**src/rtl/rf_pkg.sv**
```systemverilog
// rtl/rf_pkg.sv - shared defaults and FSM state encoding for the rf_multiport register file
package rf_pkg;

    localparam int RF_DW_DEF = 32;
    localparam int RF_AW_DEF = 5;
    localparam int RF_NR_DEF = 2;

    typedef enum logic {
        RF_ST_CLEAR = 1'b0,
        RF_ST_RUN   = 1'b1
    } rf_state_e;

endpackage

```
**src/rtl/rf_read_port.sv**
```systemverilog
// rtl/rf_read_port.sv - one registered read port: zero-reg mux, optional bypass (RF_BYPASS_EN), output register
module rf_read_port
    import rf_pkg::*;
#(
    parameter int DW       = RF_DW_DEF,
    parameter int AW       = RF_AW_DEF,
    parameter int ZERO_REG = 1
) (
    input  logic          clk,
    input  logic          rst,
    input  logic          state,
    input  logic [AW-1:0] raddr,
    input  logic [DW-1:0] mem_word,
    input  logic          we,
    input  logic [AW-1:0] waddr,
    input  logic [DW-1:0] wdata,
    output logic [DW-1:0] rdata
);

    logic          zero_hit;
    logic [DW-1:0] rdata_nxt;

    assign zero_hit = (ZERO_REG != 0) && (raddr == '0);

`ifdef RF_BYPASS_EN
    // When the addresses match, zero_hit also covers the write-to-entry-0 exclusion.
    always_comb begin
        rdata_nxt = mem_word;
        if (we && (waddr == raddr))
            rdata_nxt = wdata;
        if (zero_hit)
            rdata_nxt = '0;
    end
`else
    logic unused_wport;
    assign unused_wport = &{1'b0, we, waddr, wdata};

    always_comb begin
        rdata_nxt = mem_word;
        if (zero_hit)
            rdata_nxt = '0;
    end
`endif

    always_ff @(posedge clk) begin
        if (rst || (state != RF_ST_RUN))
            rdata <= '0;
        else
            rdata <= rdata_nxt;
    end

endmodule

```
**src/rtl/rf_multiport.sv**
```systemverilog
// rtl/rf_multiport.sv - NR-read/1-write register file with clear sweep; RF_BYPASS_EN enables write-to-read bypass
module rf_multiport
    import rf_pkg::*;
#(
    parameter int DW       = RF_DW_DEF,
    parameter int AW       = RF_AW_DEF,
    parameter int NR       = RF_NR_DEF,
    parameter int ZERO_REG = 1
) (
    input  logic             clk,
    input  logic             rst,
    input  logic [NR*AW-1:0] raddr,
    output logic [NR*DW-1:0] rdata,
    input  logic             we,
    input  logic [AW-1:0]    waddr,
    input  logic [DW-1:0]    wdata,
    output logic             ready
);

    localparam logic [AW-1:0] PTR_LAST = '1;

    logic [DW-1:0] mem [2**AW];
    rf_state_e     state;
    logic [AW-1:0] ptr;
    logic          wr_ok;

    assign wr_ok = we && !((ZERO_REG != 0) && (waddr == '0));

    always_ff @(posedge clk) begin
        if (rst) begin
            state <= RF_ST_CLEAR;
            ptr   <= '0;
            ready <= 1'b0;
        end else begin
            case (state)
                RF_ST_CLEAR: begin
                    ptr <= ptr + 1'b1;
                    if (ptr == PTR_LAST) begin
                        state <= RF_ST_RUN;
                        ready <= 1'b1;
                    end
                end
                RF_ST_RUN: begin
                    ready <= 1'b1;
                end
                default: begin
                    state <= RF_ST_CLEAR;
                    ready <= 1'b0;
                end
            endcase
        end
    end

    // The sweep owns the array while clearing; writes from WB are dropped until RUN.
    always_ff @(posedge clk) begin
        if (!rst) begin
            if (state == RF_ST_CLEAR)
                mem[ptr] <= '0;
            else if (wr_ok)
                mem[waddr] <= wdata;
        end
    end

    for (genvar i = 0; i < NR; i++) begin : g_rd
        rf_read_port #(
            .DW       (DW),
            .AW       (AW),
            .ZERO_REG (ZERO_REG)
        ) u_rd (
            .clk      (clk),
            .rst      (rst),
            .state    (state),
            .raddr    (raddr[i*AW +: AW]),
            .mem_word (mem[raddr[i*AW +: AW]]),
            .we       (we),
            .waddr    (waddr),
            .wdata    (wdata),
            .rdata    (rdata[i*DW +: DW])
        );
    end

endmodule
```
**config.mk**
```make
export PLATFORM = asap7
export DESIGN_NAME = rf_multiport
export DESIGN_NICKNAME = d
export VERILOG_FILES = /design/src/rtl/rf_pkg.sv /design/src/rtl/rf_read_port.sv /design/src/rtl/rf_multiport.sv
export SDC_FILE = /design/constraint.sdc
export NUM_CORES = 1
export LEC_CHECK = 0
export ABC_AREA = 0
export BUFFER_PORTS_ARGS = -buffer_cell BUFx4_ASAP7_75t_R
export CORE_ASPECT_RATIO = 0.8
export CORE_MARGIN = 1.2
export CORE_UTILIZATION = 30
export CORNER = TC
export DETAILED_ROUTE_END_ITERATION = 6
export PLACE_DENSITY = 0.54
export SYNTH_ARGS = -nofsm -noshare
export SYNTH_HDL_FRONTEND = slang
export SYNTH_SLANG_ARGS = --single-unit
```
**constraint.sdc**
```tcl
# times in ps, capacitances in fF
create_clock -name clk -period 350 [get_ports clk]
set_input_delay 17.5 -clock clk [delete_from_list [all_inputs] [get_ports clk]]
set_output_delay 17.5 -clock clk [all_outputs]
set_load 5 [all_outputs]
```
* Word-level counts from Yosys, hierarchy flattened *
Memories as Yosys holds them, arrays and structs flattened. A register that Yosys moved wholly into a read port is not among the register bits.
Cells that the tools add are included.

word-level totals
  flip-flop bits (word level) = 7
  RAM bits = 1,024
  bits of input ports = 50
  output and inout port bits = 65
  logic and storage cells = 31
  memories = 1

memories
  memory  depth  width  read ports  clocked after memory_dff  wr ports  RTL line            source
  mem     32     32     2           2                         1         rf_multiport.sv:22  logic [DW-1:0] mem [2**AW];

cells by class
  $add $sub $neg = 1
  equality and inequality tests = 2
  mux-type cells = 14
  bitwise operators = 1
  reduce and logical (&&, ||, !) cells = 9

operator list
  operator               number
  $mux W32               1
  $reduce_or A32 Y1      1
  $logic_not A5 Y1       3
  $mux W1                11
  $add A5 B1 Y5 const B  1
  $eq A5 B5 Y1 const B   1
  $mux W5                1
  $reduce_or A2 Y1       2
  $ne A2 B2 Y1 const B   1
  $pmux W1 S2            1
  $logic_and A1 B1 Y1    1
  $logic_not A1 Y1       1
  $logic_or A1 B1 Y1     1
  $not A1 Y1             1

* Longest topological paths before layout *
Gate-level depths: netlist of run 1.

  word-level depth = 9
  depth in mapped cells = 10

* Modules after synthesis *
From an unflattened synthesis of run 1, not the netlist that was laid out.

second synthesis, totals
  cell total of the unflattened synthesis = 7,585
  area, all modules = 926.938 um2

by module, submodules not included
  module        instances  cells an instance  area each (um2)  sequential area each (um2)
  rf_multiport  1          7,371              896.349          300.640
  rf_read_port  2          107                15.294           9.331

* Worst setup path after synthesis of run 1 *
Ideal clock, no wire load.

  kind = reg-to-reg
  start = register state
  end = memory mem[10][20] (netlist bit)
  setup time = 21.5 ps
  data arrival time = 292.9 ps
  data required time = 328.5 ps
  path slack = 35.6 ps
  stages on the path, launching flop included = 9
  clock period less this slack = 314.4 ps
  cell sequence = DFFHQNx1 -> BUFx6f -> OR2x6 -> OR4x1 -> AO32x2 -> BUFx12f -> BUFx12f -> OR4x1 -> OAI21x1

on the way
  cells in the longest elaborated chain, start to end = 5
  elaborated cells between the ends (all ways) = 10
  classes of those cells = mux (9); reduce/logical (1)

RTL lines
  element                                            RTL line            source
  start: declaration                                 rf_multiport.sv:23  rf_state_e state;
  start signal: assignment                           rf_multiport.sv:31  state <= RF_ST_CLEAR;
  start signal: assignment                           rf_multiport.sv:39  state <= RF_ST_RUN;
  start signal: assignment                           rf_multiport.sv:47  state <= RF_ST_CLEAR;
  $mux W1                                            rf_multiport.sv:57  if (state == RF_ST_CLEAR)
  $mux W1                                            rf_multiport.sv:56  if (!rst) begin
  $mux W1 (not written as such)                      rf_multiport.sv:60  mem[waddr] <= wdata;
  $reduce_or A32 Y1 (no source line)                 -
  $mux W32 (no source line) (tied with other cells)  -
  end: declaration                                   rf_multiport.sv:22

Parallel ways exist; a longest one is shown, timed or not.

* Worst setup path after layout of run 1 *
  start = register state
  end = memory mem[20][5] (netlist bit)

Same word-level chain as after synthesis.

==> metrics, run 1 <==
Hold WC Path Type=primary input to flip-flop; final WL=36.8 mm; critical path class=flip-flop to flip-flop; Total GRT Usage=roughly an eighth; Gate Count Post-Synth=7,474; most common cell in the synthesized netlist=DFFHQNx1; post-synth top area share=33.9%; required time worst endpoint=roughly 430 ps; CP arrival=450 ps; Die Y=52.6 um; row count=185; IO buf count=approximately 110; Final Core Density=33.0%; Root Driver=BUFx16f; Routed Antenna Nets=0; Syn. warnings=1; Worst-Skew Late Latency=109 ps; Worst path max stage delay=67 ps; final-report hold violation count=0; Overall Power=9640 uW; worst-margin pin slew=212 ps; Power Density=9340 mW/mm2; I/O pins=115; Worst Skew=11.9 ps; Remaining Overflow, GRT=0; total CTS buffers=between 60 and 70; Synth Register Bits=1,095; Starting DRT DRC Count=2,024; DR DRC count=0; adder-cell share of the synthesized area=0%; DIE AREA=between 0.003 and 0.004 mm2; post-route setup slack=-15.9 ps; cell taking the most area after synthesis=DFFHQNx1; CP max stage cell=DFFHQNx1; Leak Pwr=1.07 uW; Final setup viols=198; Avg WL per Cell=about 4.5 um; CTS H-tree depth=2; diode count=0; achievable clock frequency=2730 MHz; Clock Tree Buf Depth=3; synthesized area=943 um2; largest net degree at the start of global routing=89; routability congestion estimate from global placement=slightly above 0.6; Compound-Gate Fraction of Synth Area=around a third; xor/xnor share of the synthesized area=0.0340%; CP endpoint kind=flip-flop; syn_nets=roughly 7,500; Bufs and invs on worst path=4; post-synthesis sequential area ratio=between 30% and 40%; TritonCTS clock tree=built; Simple-Gate Fraction of Synth Area=about a quarter; RSZ-0062 raised after global routing=true; outcome=finished, violations left; CP Cell Sequence=NOR2x2 -> BUFx6f -> AO31x2 -> NAND2x2 -> BUFx6f -> BUFx12f -> BUFx12f -> OR5x1 -> OAI21x1; drt first pass iters=5; most used flip-flop cell after synthesis=DFFHQNx1; count of cell types in the netlist=43; Finished Layout Cells=slightly above 8,000; Worst VDD drop=7710 uV; pre-CTS WS=-5.94 ps; period utilization=105%; Crit Path Max Fanout=32; largest family of logic cells by synthesized area=compound AO/OA/AOI/OAI gates; via count of the first global-routing pass=~66,000; drt via density=10.1; crit start category=flip-flop; fraction of registers with async set/reset=0%; first-pass GRT wire length=49.0 mm; DP Wirelength=25.1 mm; Mean Syn Cell Area=0.126 um2; failing checks=setup timing; Die X-Extent=approximately 65 um; Max transition margin=between 30% and 40%; number of placed cells counting well taps=a little under 8,000; Via Count=a little over 80,000; top cells by count, synth=1,095 x DFFHQNx1, 866 x OAI21x1, 773 x OA211x2; Core Footprint=0.00313 mm2; post-layout min period=around 370 ps; pins over their slew limit=0; Synth-to-Final Area Change=9.48%; clock-pin slew on the worst setup and hold paths=16 ps; CTS sink count=1,095; CP delay by family, top=buffers and inverters; total of max-cap violations=0; NumNets Final=7,599; share of layout cells above drive strength 1=about a third; Initial Util=between 30 and 40%; top cells by area, synth=DFFHQNx1 34%, OAI21x1 11%, OA211x2 9.6%
==> routing by layer <==
layer / track usage, % / routed length, um / up-vias
M1: - / - / 27252
M2: 29.1 / 13300 / 46175
M3: 23.0 / 16600 / 7877
M4: 4.84 / 5780 / 736
M5: 2.24 / 1100 / 30
M6: 0.174 / 67 / 4
M7: 0.0529 / 18 / -
==> cell type report <==
cell class                      count  area (um2)
Timing Repair Buffer              958         115
Sequential cell                  1095         319
Multi-Input combinational cell   4941         525
Fill cell                       14011        2100
Inverter                          492        21.7
Tap cell                          557        16.2
Clock inverter                     21        2.89
Clock buffer                       94        33.2
==> stage by stage <==
step | TNS [ps] | hold WS, ps | cell area [um2]
2_1_floorplan | 0 | 31.2 | 943
3_3_place_gp | -20.2 | 49.0 | 972
3_5_place_dp | -29.6 | 48.8 | 972
4_1_cts | 0 | 0.613 | 1020
5_1_grt | -428 | 9.60 | 1030
6_report | -939 | 10.4 | 1030
==> tightest hold or removal path: cells and delay by family <==
kind / cells / cell delay, ps
compound gates: 2 / 47
buf+inv: 1 / 26
simple gates: 1 / 30
==> cells in the final DEF, fill, tap and decap left out, types with 9 or more instances in the layout <==
master    Yosys  layout
AND2x2      267     267
AND3x1       65      63
AND4x1       53      45
AND5x1       64      63
AO21x1      458     457
AO21x2       60      61
AOI21x1      68      68
AOI22x1     120     120
BUFx10        0      30
BUFx12f      13      35
BUFx16f       0      10
BUFx2       696     141
BUFx24        0      73
BUFx3       151     322
BUFx4         1     111
BUFx4f       44      25
BUFx6f       42     302
DFFHQNx1   1095    1095
INVx1       492     485
INVx3         0      11
NAND2x1     694     695
NAND2x2      18      18
NOR2x1      140     138
NOR2x2        7       9
OA211x2     773     773
OA21x2      153     153
OA221x2      64      64
OAI21x1     866     866
OR3x1       185     184
OR4x1       649     649
OR5x1       195     195
==> flip-flops by register name, summed over array words and instances, names as in the netlist <==
register / flops
ptr: 5
ready: 1
state: 1
mem: 1024
g_rd.u_rd.rdata: 64
==> cell families after synthesis <==
kind of cell | after synthesis
compound gates | 2578
buf+inv | 1440
simple gates | 2359
flops | 1095
xor+xnor | 2
==> power breakdown <==
part | switching, uW | internal, uW | total [uW]
logic | 833 | 718 | 1550
clock network | 1490 | 2150 | 3640
registers | 298 | 4150 | 4450
==> what timing repair did <==
| item | 4_1_cts | 5_1_grt |
|---|---|---|
| resized for setup | 4 | 111 |
| pin swaps | 1 | 53 |
| hold endpoints to repair | 982 | 0 |
| setup buffers | 5 | 56 |
| setup endpoints to repair | 39 | 457 |
| hold buffers | 136 | 0 |
| cloned | 0 | 14 |
==> worst paths after layout <==
path,from,to,slack (ps),cells after the start
max,state$_SDFF_PP0_,mem[20][5]$_DFFE_PP_,-16,9
min,raddr[0],g_rd[0].u_rd.rdata[22]$_SDFF_PP0_,10,4
max reg2reg,state$_SDFF_PP0_,mem[20][5]$_DFFE_PP_,-16,9
min reg2reg,mem[6][19]$_DFFE_PP_,mem[6][19]$_DFFE_PP_,51,1
Note: power is estimated with default switching activity, not from simulation.
==> run 2: changes to the inputs <==
--- a/config.mk
+++ b/config.mk
@@ -7,7 +7,6 @@
 export LEC_CHECK = 0
 export ABC_AREA = 0
 export BUFFER_PORTS_ARGS = -buffer_cell BUFx4_ASAP7_75t_R
-export CORE_ASPECT_RATIO = 0.8
 export CORE_MARGIN = 1.2
 export CORE_UTILIZATION = 30
 export CORNER = TC
==> run 2 against run 1 <==
  * The run still ends with setup timing unresolved
  * Final cell count stayed put
  * Die area about the same
  * Total power grew 0.32%
  * Routed wire length increased by 1.1%
  * Critical path depth did not move
  * First-iteration DRC count grew 1.3%
  * Critical path type unchanged
==> metrics, run 2 (synthesized netlist as in run 1, its figures left out) <==
diode count=0 (unchanged); Initial Util=30.1% (about the same); RSZ-0062 raised after global routing=true; clock-pin slew on the worst setup and hold paths=17 ps (about the same); DP Wirelength=24.7 mm (-1.5%); post-layout min period=373 ps (+7.20 ps); Remaining Overflow, GRT=0 (unchanged); via count of the first global-routing pass=66,172 (+0.065%); Worst VDD drop=4870 uV (-37%); setup TNS=-2869 ps (-1930 ps); drt via density=10.0 (-0.19%); critical path class=flip-flop to flip-flop; Max transition margin=31.2% (-2.6 points); worst r2r dst=mem[20][12]$_DFFE_PP_; NumNets Final=7,538 (-0.80%); reg2reg start=state$_SDFF_PP0_; share of layout cells above drive strength 1=32.1% (-0.45 points); design area=0.00103 mm2 (-0.17%); first-pass GRT wire length=49.0 mm (about the same); Power Density=9380 mW/mm2 (+0.49%); Top reg by flops=mem; CP arrival=456 ps (+6 ps); max reg flops=1,024 (unchanged); failing checks=setup timing; post-route setup slack=-23.1 ps (-7.20 ps); worst r2r path cells=9 (unchanged); Worst-Skew Late Latency=105 ps (-4 ps); Routed Antenna Nets=0 (unchanged); largest net degree at the start of global routing=62 (-30%); Root Driver=BUFx16f; final WL=37.2 mm (+1.1%); CTS H-tree depth=3 (+1); CP endpoint kind=flip-flop; total CTS buffers=66 (+8.2%); Synth-to-Final Area Change=9.30%; cell area after placement=967 um2 (-0.51%); Hold WC Path Type=primary input to flip-flop; pins over their slew limit=0 (unchanged); Via Count=81,922 (-0.19%); biggest regs=mem (1024), g_rd.u_rd.rdata (64), ptr (5); worst-margin pin slew=220 ps (+8.30 ps); DRT M2 WL=12.7 mm (-4.6%); commonest non-fill, non-tap cells in the layout=1,094 x DFFHQNx1, 866 x OAI21x1, 773 x OA211x2, 693 x NAND2x1, 649 x OR4x1; Final Core Density=32.9% (-0.065 points); Overall Power=9670 uW (+0.32%); Die Y=58.5 um (+11%); R2R Setup Slk=-23 ps (-7 ps); final-report hold violation count=0 (unchanged); Clock Tree Buf Depth=3 (unchanged); DIE AREA=0.00342 mm2 (about the same); CP endpoint=mem[20][12]$_DFFE_PP_; DR DRC count=0 (unchanged); Leak Pwr=1.06 uW (-0.50%); outcome=finished, violations left; M3 wire len=17.9 mm (+8.1%); required time worst endpoint=433 ps (about the same); Starting DRT DRC Count=2,050 (+1.3%); achievable clock frequency=2680 MHz (-1.9%); Total GRT Usage=12.2% (+0.055 points); Fillers=13,951 (-0.43%); Worst Skew=13.0 ps (+1.13 ps); Min Hold Slack=17.7 ps (+7.31 ps); drt first pass iters=6 (+1); crit start category=flip-flop; Crit Path Max Fanout=36 (+13%); TritonCTS clock tree=built; row count=207 (+12%); routed wl M4=5.33 mm (-7.8%); IO buf count=114 (unchanged); CTS sink count=1,095 (unchanged); Core Footprint=0.00313 mm2 (about the same); I/O pins=115 (unchanged); Worst Setup SP=state$_SDFF_PP0_; most common cell after layout, fill and taps aside=DFFHQNx1; total of max-cap violations=0 (unchanged); Avg WL per Cell=4.56 um (+1.1%); routability congestion estimate from global placement=0.616 (+1.5%); period utilization=107% (+2.1 points); Die X-Extent=58.5 um (-10%); Final setup viols=480 (+140%)
[run 2: critical path, cell delays in order (launching register included)]
cell	delay, ps
DFFHQNx1	59
BUFx3	26
NOR2x2	17
BUFx6f	25
BUFx3	22
AO31x2	23
AND2x2	34
BUFx24	36
OR5x1	62
OAI21x1	10
[run 2: report_power, final]
group	internal (uW)	switching (uW)
clock network	2210	1460
registers	4160	299
logic	712	828
[run 2: timing repair]
item,in CTS,in global routing
hold endpoints to repair,853,0
setup buffers,12,47
gates resized for setup,14,163
hold buffers,115,0
setup endpoints to repair,155,408
cloned,1,33
pin swaps,9,112
[run 2: worst min path at each step]
stage,startpoint,endpoint,depth (start not counted)
floorplan,rst,state$_SDFF_PP0_,2
global placement,mem[22][10]$_DFFE_PP_,mem[22][10]$_DFFE_PP_,1
detailed placement,mem[22][11]$_DFFE_PP_,mem[22][11]$_DFFE_PP_,1
CTS,wdata[16],mem[2][16]$_DFFE_PP_,5
global route,wdata[12],mem[2][12]$_DFFE_PP_,5
finish,wdata[16],mem[2][16]$_DFFE_PP_,5
[run 2: layer usage]
metal	track usage [%]	share of wire, %	vias to the layer above
M7	0	0	-
M6	0	0.0081	2
M5	2.72	3.5	12
M4	4.20	14	757
M3	25.0	48	7397
M2	27.4	34	46627
M1	-	-	27127
[run 2: final cells by class]
| cell class | count | area, um2 | area share, % |
|---|---|---|---|
| Multi-Input combinational cell | 4942 | 526 | 51.0 |
| Sequential cell | 1095 | 319 | 31.0 |
| Timing Repair Buffer | 891 | 110 | 10.7 |
| Clock buffer | 101 | 34.4 | 3.34 |
| Inverter | 492 | 21.7 | 2.11 |
| Tap cell | 623 | 18.2 | 1.76 |
| Clock inverter | 14 | 1.92 | 0.187 |
[run 2: metrics by stage]
step | instances | setup slack, ps
2_1_floorplan | 7474 | 35.6
3_3_place_gp | 7836 | -2.32
3_5_place_dp | 7836 | -4.44
4_1_cts | 8079 | -1.98
5_1_grt | 8158 | -19.2
6_report | 8158 | -23.1
==> run 3: changes to the inputs <==
--- a/config.mk
+++ b/config.mk
@@ -11,7 +11,6 @@
 export CORE_UTILIZATION = 30
 export CORNER = TC
 export DETAILED_ROUTE_END_ITERATION = 6
-export PLACE_DENSITY = 0.54
 export SYNTH_ARGS = -nofsm -noshare
 export SYNTH_HDL_FRONTEND = slang
 export SYNTH_SLANG_ARGS = --single-unit
==> run 3 against run 2 <==
  * The flow still finishes with violations (setup timing)
  * Non-clock buffer count shrank 6
  * Sequential share of layout area grew 0.17 points
  * Via count shrank 0.38%
  * Routed wire length shrank 3.5%
  * Final cell count shrank 0.15%
  * Combinational power is essentially flat
  * Critical path depth shrank 3
  * Critical endpoint is now mem[24][1]$_DFFE_PP_
  * Die area is the same
  * Global-route usage shrank 0.33 points
  * First-iteration DRC count grew 4.4%
==> metrics, run 3 (synthesized netlist as in run 1, its figures left out) <==
outcome=finished, violations left; failing checks=setup timing; Starting DRT DRC Count=2,140 (+4.4%); worst-margin pin slew=269 ps (+49.1 ps); top sig layer=M7; Clock Tree Buf Depth=3 (unchanged); period utilization=111% (+4.4 points); commonest non-fill, non-tap cells in the layout=1,095 x DFFHQNx1, 866 x OAI21x1, 773 x OA211x2, 694 x NAND2x1, 649 x OR4x1; routed wl M4=5.57 mm (+4.5%); TritonCTS clock tree=built; Avg WL per Cell=4.41 um (-3.4%); total CTS buffers=60 (-9.1%); Power Density=9240 mW/mm2 (-1.5%); Initial Util=30.1% (unchanged); achievable clock frequency=2570 MHz (-3.9%); CTS H-tree depth=2 (-1); IO buf count=114 (unchanged); post-layout min period=388 ps (+15.3 ps); Leak Pwr=1.05 uW (-0.84%); Remaining Overflow, GRT=0 (unchanged); biggest regs=mem (1024), g_rd.u_rd.rdata (64), ptr (5); Worst VDD drop=6000 uV (+23%); design area=0.00103 mm2 (-0.54%); DIE AREA=0.00342 mm2 (unchanged); clock-pin slew on the worst setup and hold paths=17 ps (about the same); max reg flops=1,024 (unchanged); R2R Setup Slk=-38 ps (-15 ps); Via Count=81,607 (-0.38%); post-route setup slack=-38.4 ps (-15.3 ps); Worst-Skew Late Latency=107 ps (+2 ps); Synth-to-Final Area Change=8.71%; diode count=0 (unchanged); routability congestion estimate from global placement=0.646 (+4.8%); required time worst endpoint=439 ps (+6 ps); Final Core Density=32.8% (-0.18 points); row count=207 (unchanged); critical path class=flip-flop to flip-flop; NumNets Final=7,525 (-0.17%); Die Y=58.5 um (unchanged); CTS sink count=1,095 (unchanged); DR DRC count=0 (unchanged); CP endpoint kind=flip-flop; crit start category=flip-flop; drt first pass iters=6 (unchanged); Core Footprint=0.00313 mm2 (unchanged); M3 wire len=17.1 mm (-4.6%); Final setup viols=402 (-16%); pins over their slew limit=0 (unchanged); DP Wirelength=24.6 mm (-0.54%); DRT M2 WL=11.6 mm (-8.6%); Die X-Extent=58.5 um (unchanged); CP arrival=477 ps (+21 ps); total of max-cap violations=0 (unchanged); Total GRT Usage=11.9% (-0.33 points); final WL=35.9 mm (-3.5%); Hold WC Path Type=primary input to flip-flop; Worst Skew=14.9 ps (+1.88 ps); Top reg by flops=mem; via count of the first global-routing pass=66,706 (+0.81%); first-pass GRT wire length=48.0 mm (-2.1%); drt via density=10.0 (-0.24%); cell area after placement=969 um2 (+0.26%); final-report hold violation count=0 (unchanged); share of layout cells above drive strength 1=31.8% (-0.23 points); Crit Path Max Fanout=81 (+130%); most common cell after layout, fill and taps aside=DFFHQNx1; largest net degree at the start of global routing=82 (+32%); I/O pins=115 (unchanged); Root Driver=BUFx16f; Routed Antenna Nets=0 (unchanged); RSZ-0062 raised after global routing=true; Max transition margin=15.9% (-15 points)
==> run 3: cell types whose count changed in the layout (fill, tap and decap cells not counted), sizes merged <==
cell / before / now
NAND2: 713 / 712
INV: 504 / 512
OA21: 153 / 154
AND2: 271 / 270
BUF: 992 / 973
==> run 3: area by class of cell <==
class | instances | area, um2
fill | 13784 | 2100
multi-input combinational | 4941 | 525
sequential | 1095 | 319
timing repair buffer | 885 | 107
clock buffer | 88 | 31.5
inverter | 492 | 21.7
tap | 623 | 18.2
clock inverter | 22 | 2.67
==> run 3: path summary, 6_finish.rpt <==
check                                           from                    to  cells after the start
worst max-delay path                state$_SDFF_PP0_  mem[24][1]$_DFFE_PP_                      6
worst min-delay path                        wdata[1]   mem[2][1]$_DFFE_PP_                      5
worst max register to register      state$_SDFF_PP0_  mem[24][1]$_DFFE_PP_                      6
worst min register to register  mem[6][20]$_DFFE_PP_  mem[6][20]$_DFFE_PP_                      1
==> run 3: repair_timing <==
| action | CTS | global route |
|---|---|---|
| setup endpoints to repair | 170 | 405 |
| endpoints found under the hold margin | 693 | 0 |
| setup buffers | 10 | 18 |
| gates resized for setup | 21 | 149 |
| hold buffers | 110 | 0 |
| gates cloned | 3 | 13 |
| pin swaps | 4 | 49 |
==> run 3: critical path, stage by stage (launching register included) <==
cell      delay, ps
DFFHQNx1         68
OR2x6            39
OR3x2            43
NAND2x2          32
BUFx12f          31
OR5x1            65
OAI21x1          13
==> run 3: power by group <==
part	leakage [uW]	internal [uW]	switching, uW
Sequential	0.238	4150	300
Combinational	0.761	698	821
Clock	0.0535	2050	1460
==> run 3: routing by layer <==
layer	vias to the layer above	global-route usage (%)
M1	27102	-
M2	45299	26.3
M3	8209	24.1
M4	936	3.96
M5	41	3.24
M6	20	0.0468
M7	-	0.272
==> run 3: stage by stage <==
| stage | hold slack (ps) | setup WS, ps | power (uW) | TNS, ps | instances |
|---|---|---|---|---|---|
| floorplan | 31.2 | 35.6 | 5730 | 0 | 7474 |
| global placement | 49.0 | -6.17 | 6010 | -24.5 | 7882 |
| detailed placement | 48.8 | -6.08 | 6030 | -46.4 | 7882 |
| CTS | 0.135 | -6.58 | 9420 | -35.3 | 8115 |
| global route | 8.66 | -29.3 | 9620 | -3213 | 8146 |
| finish | 15.2 | -38.4 | 9480 | -2801 | 8146 |
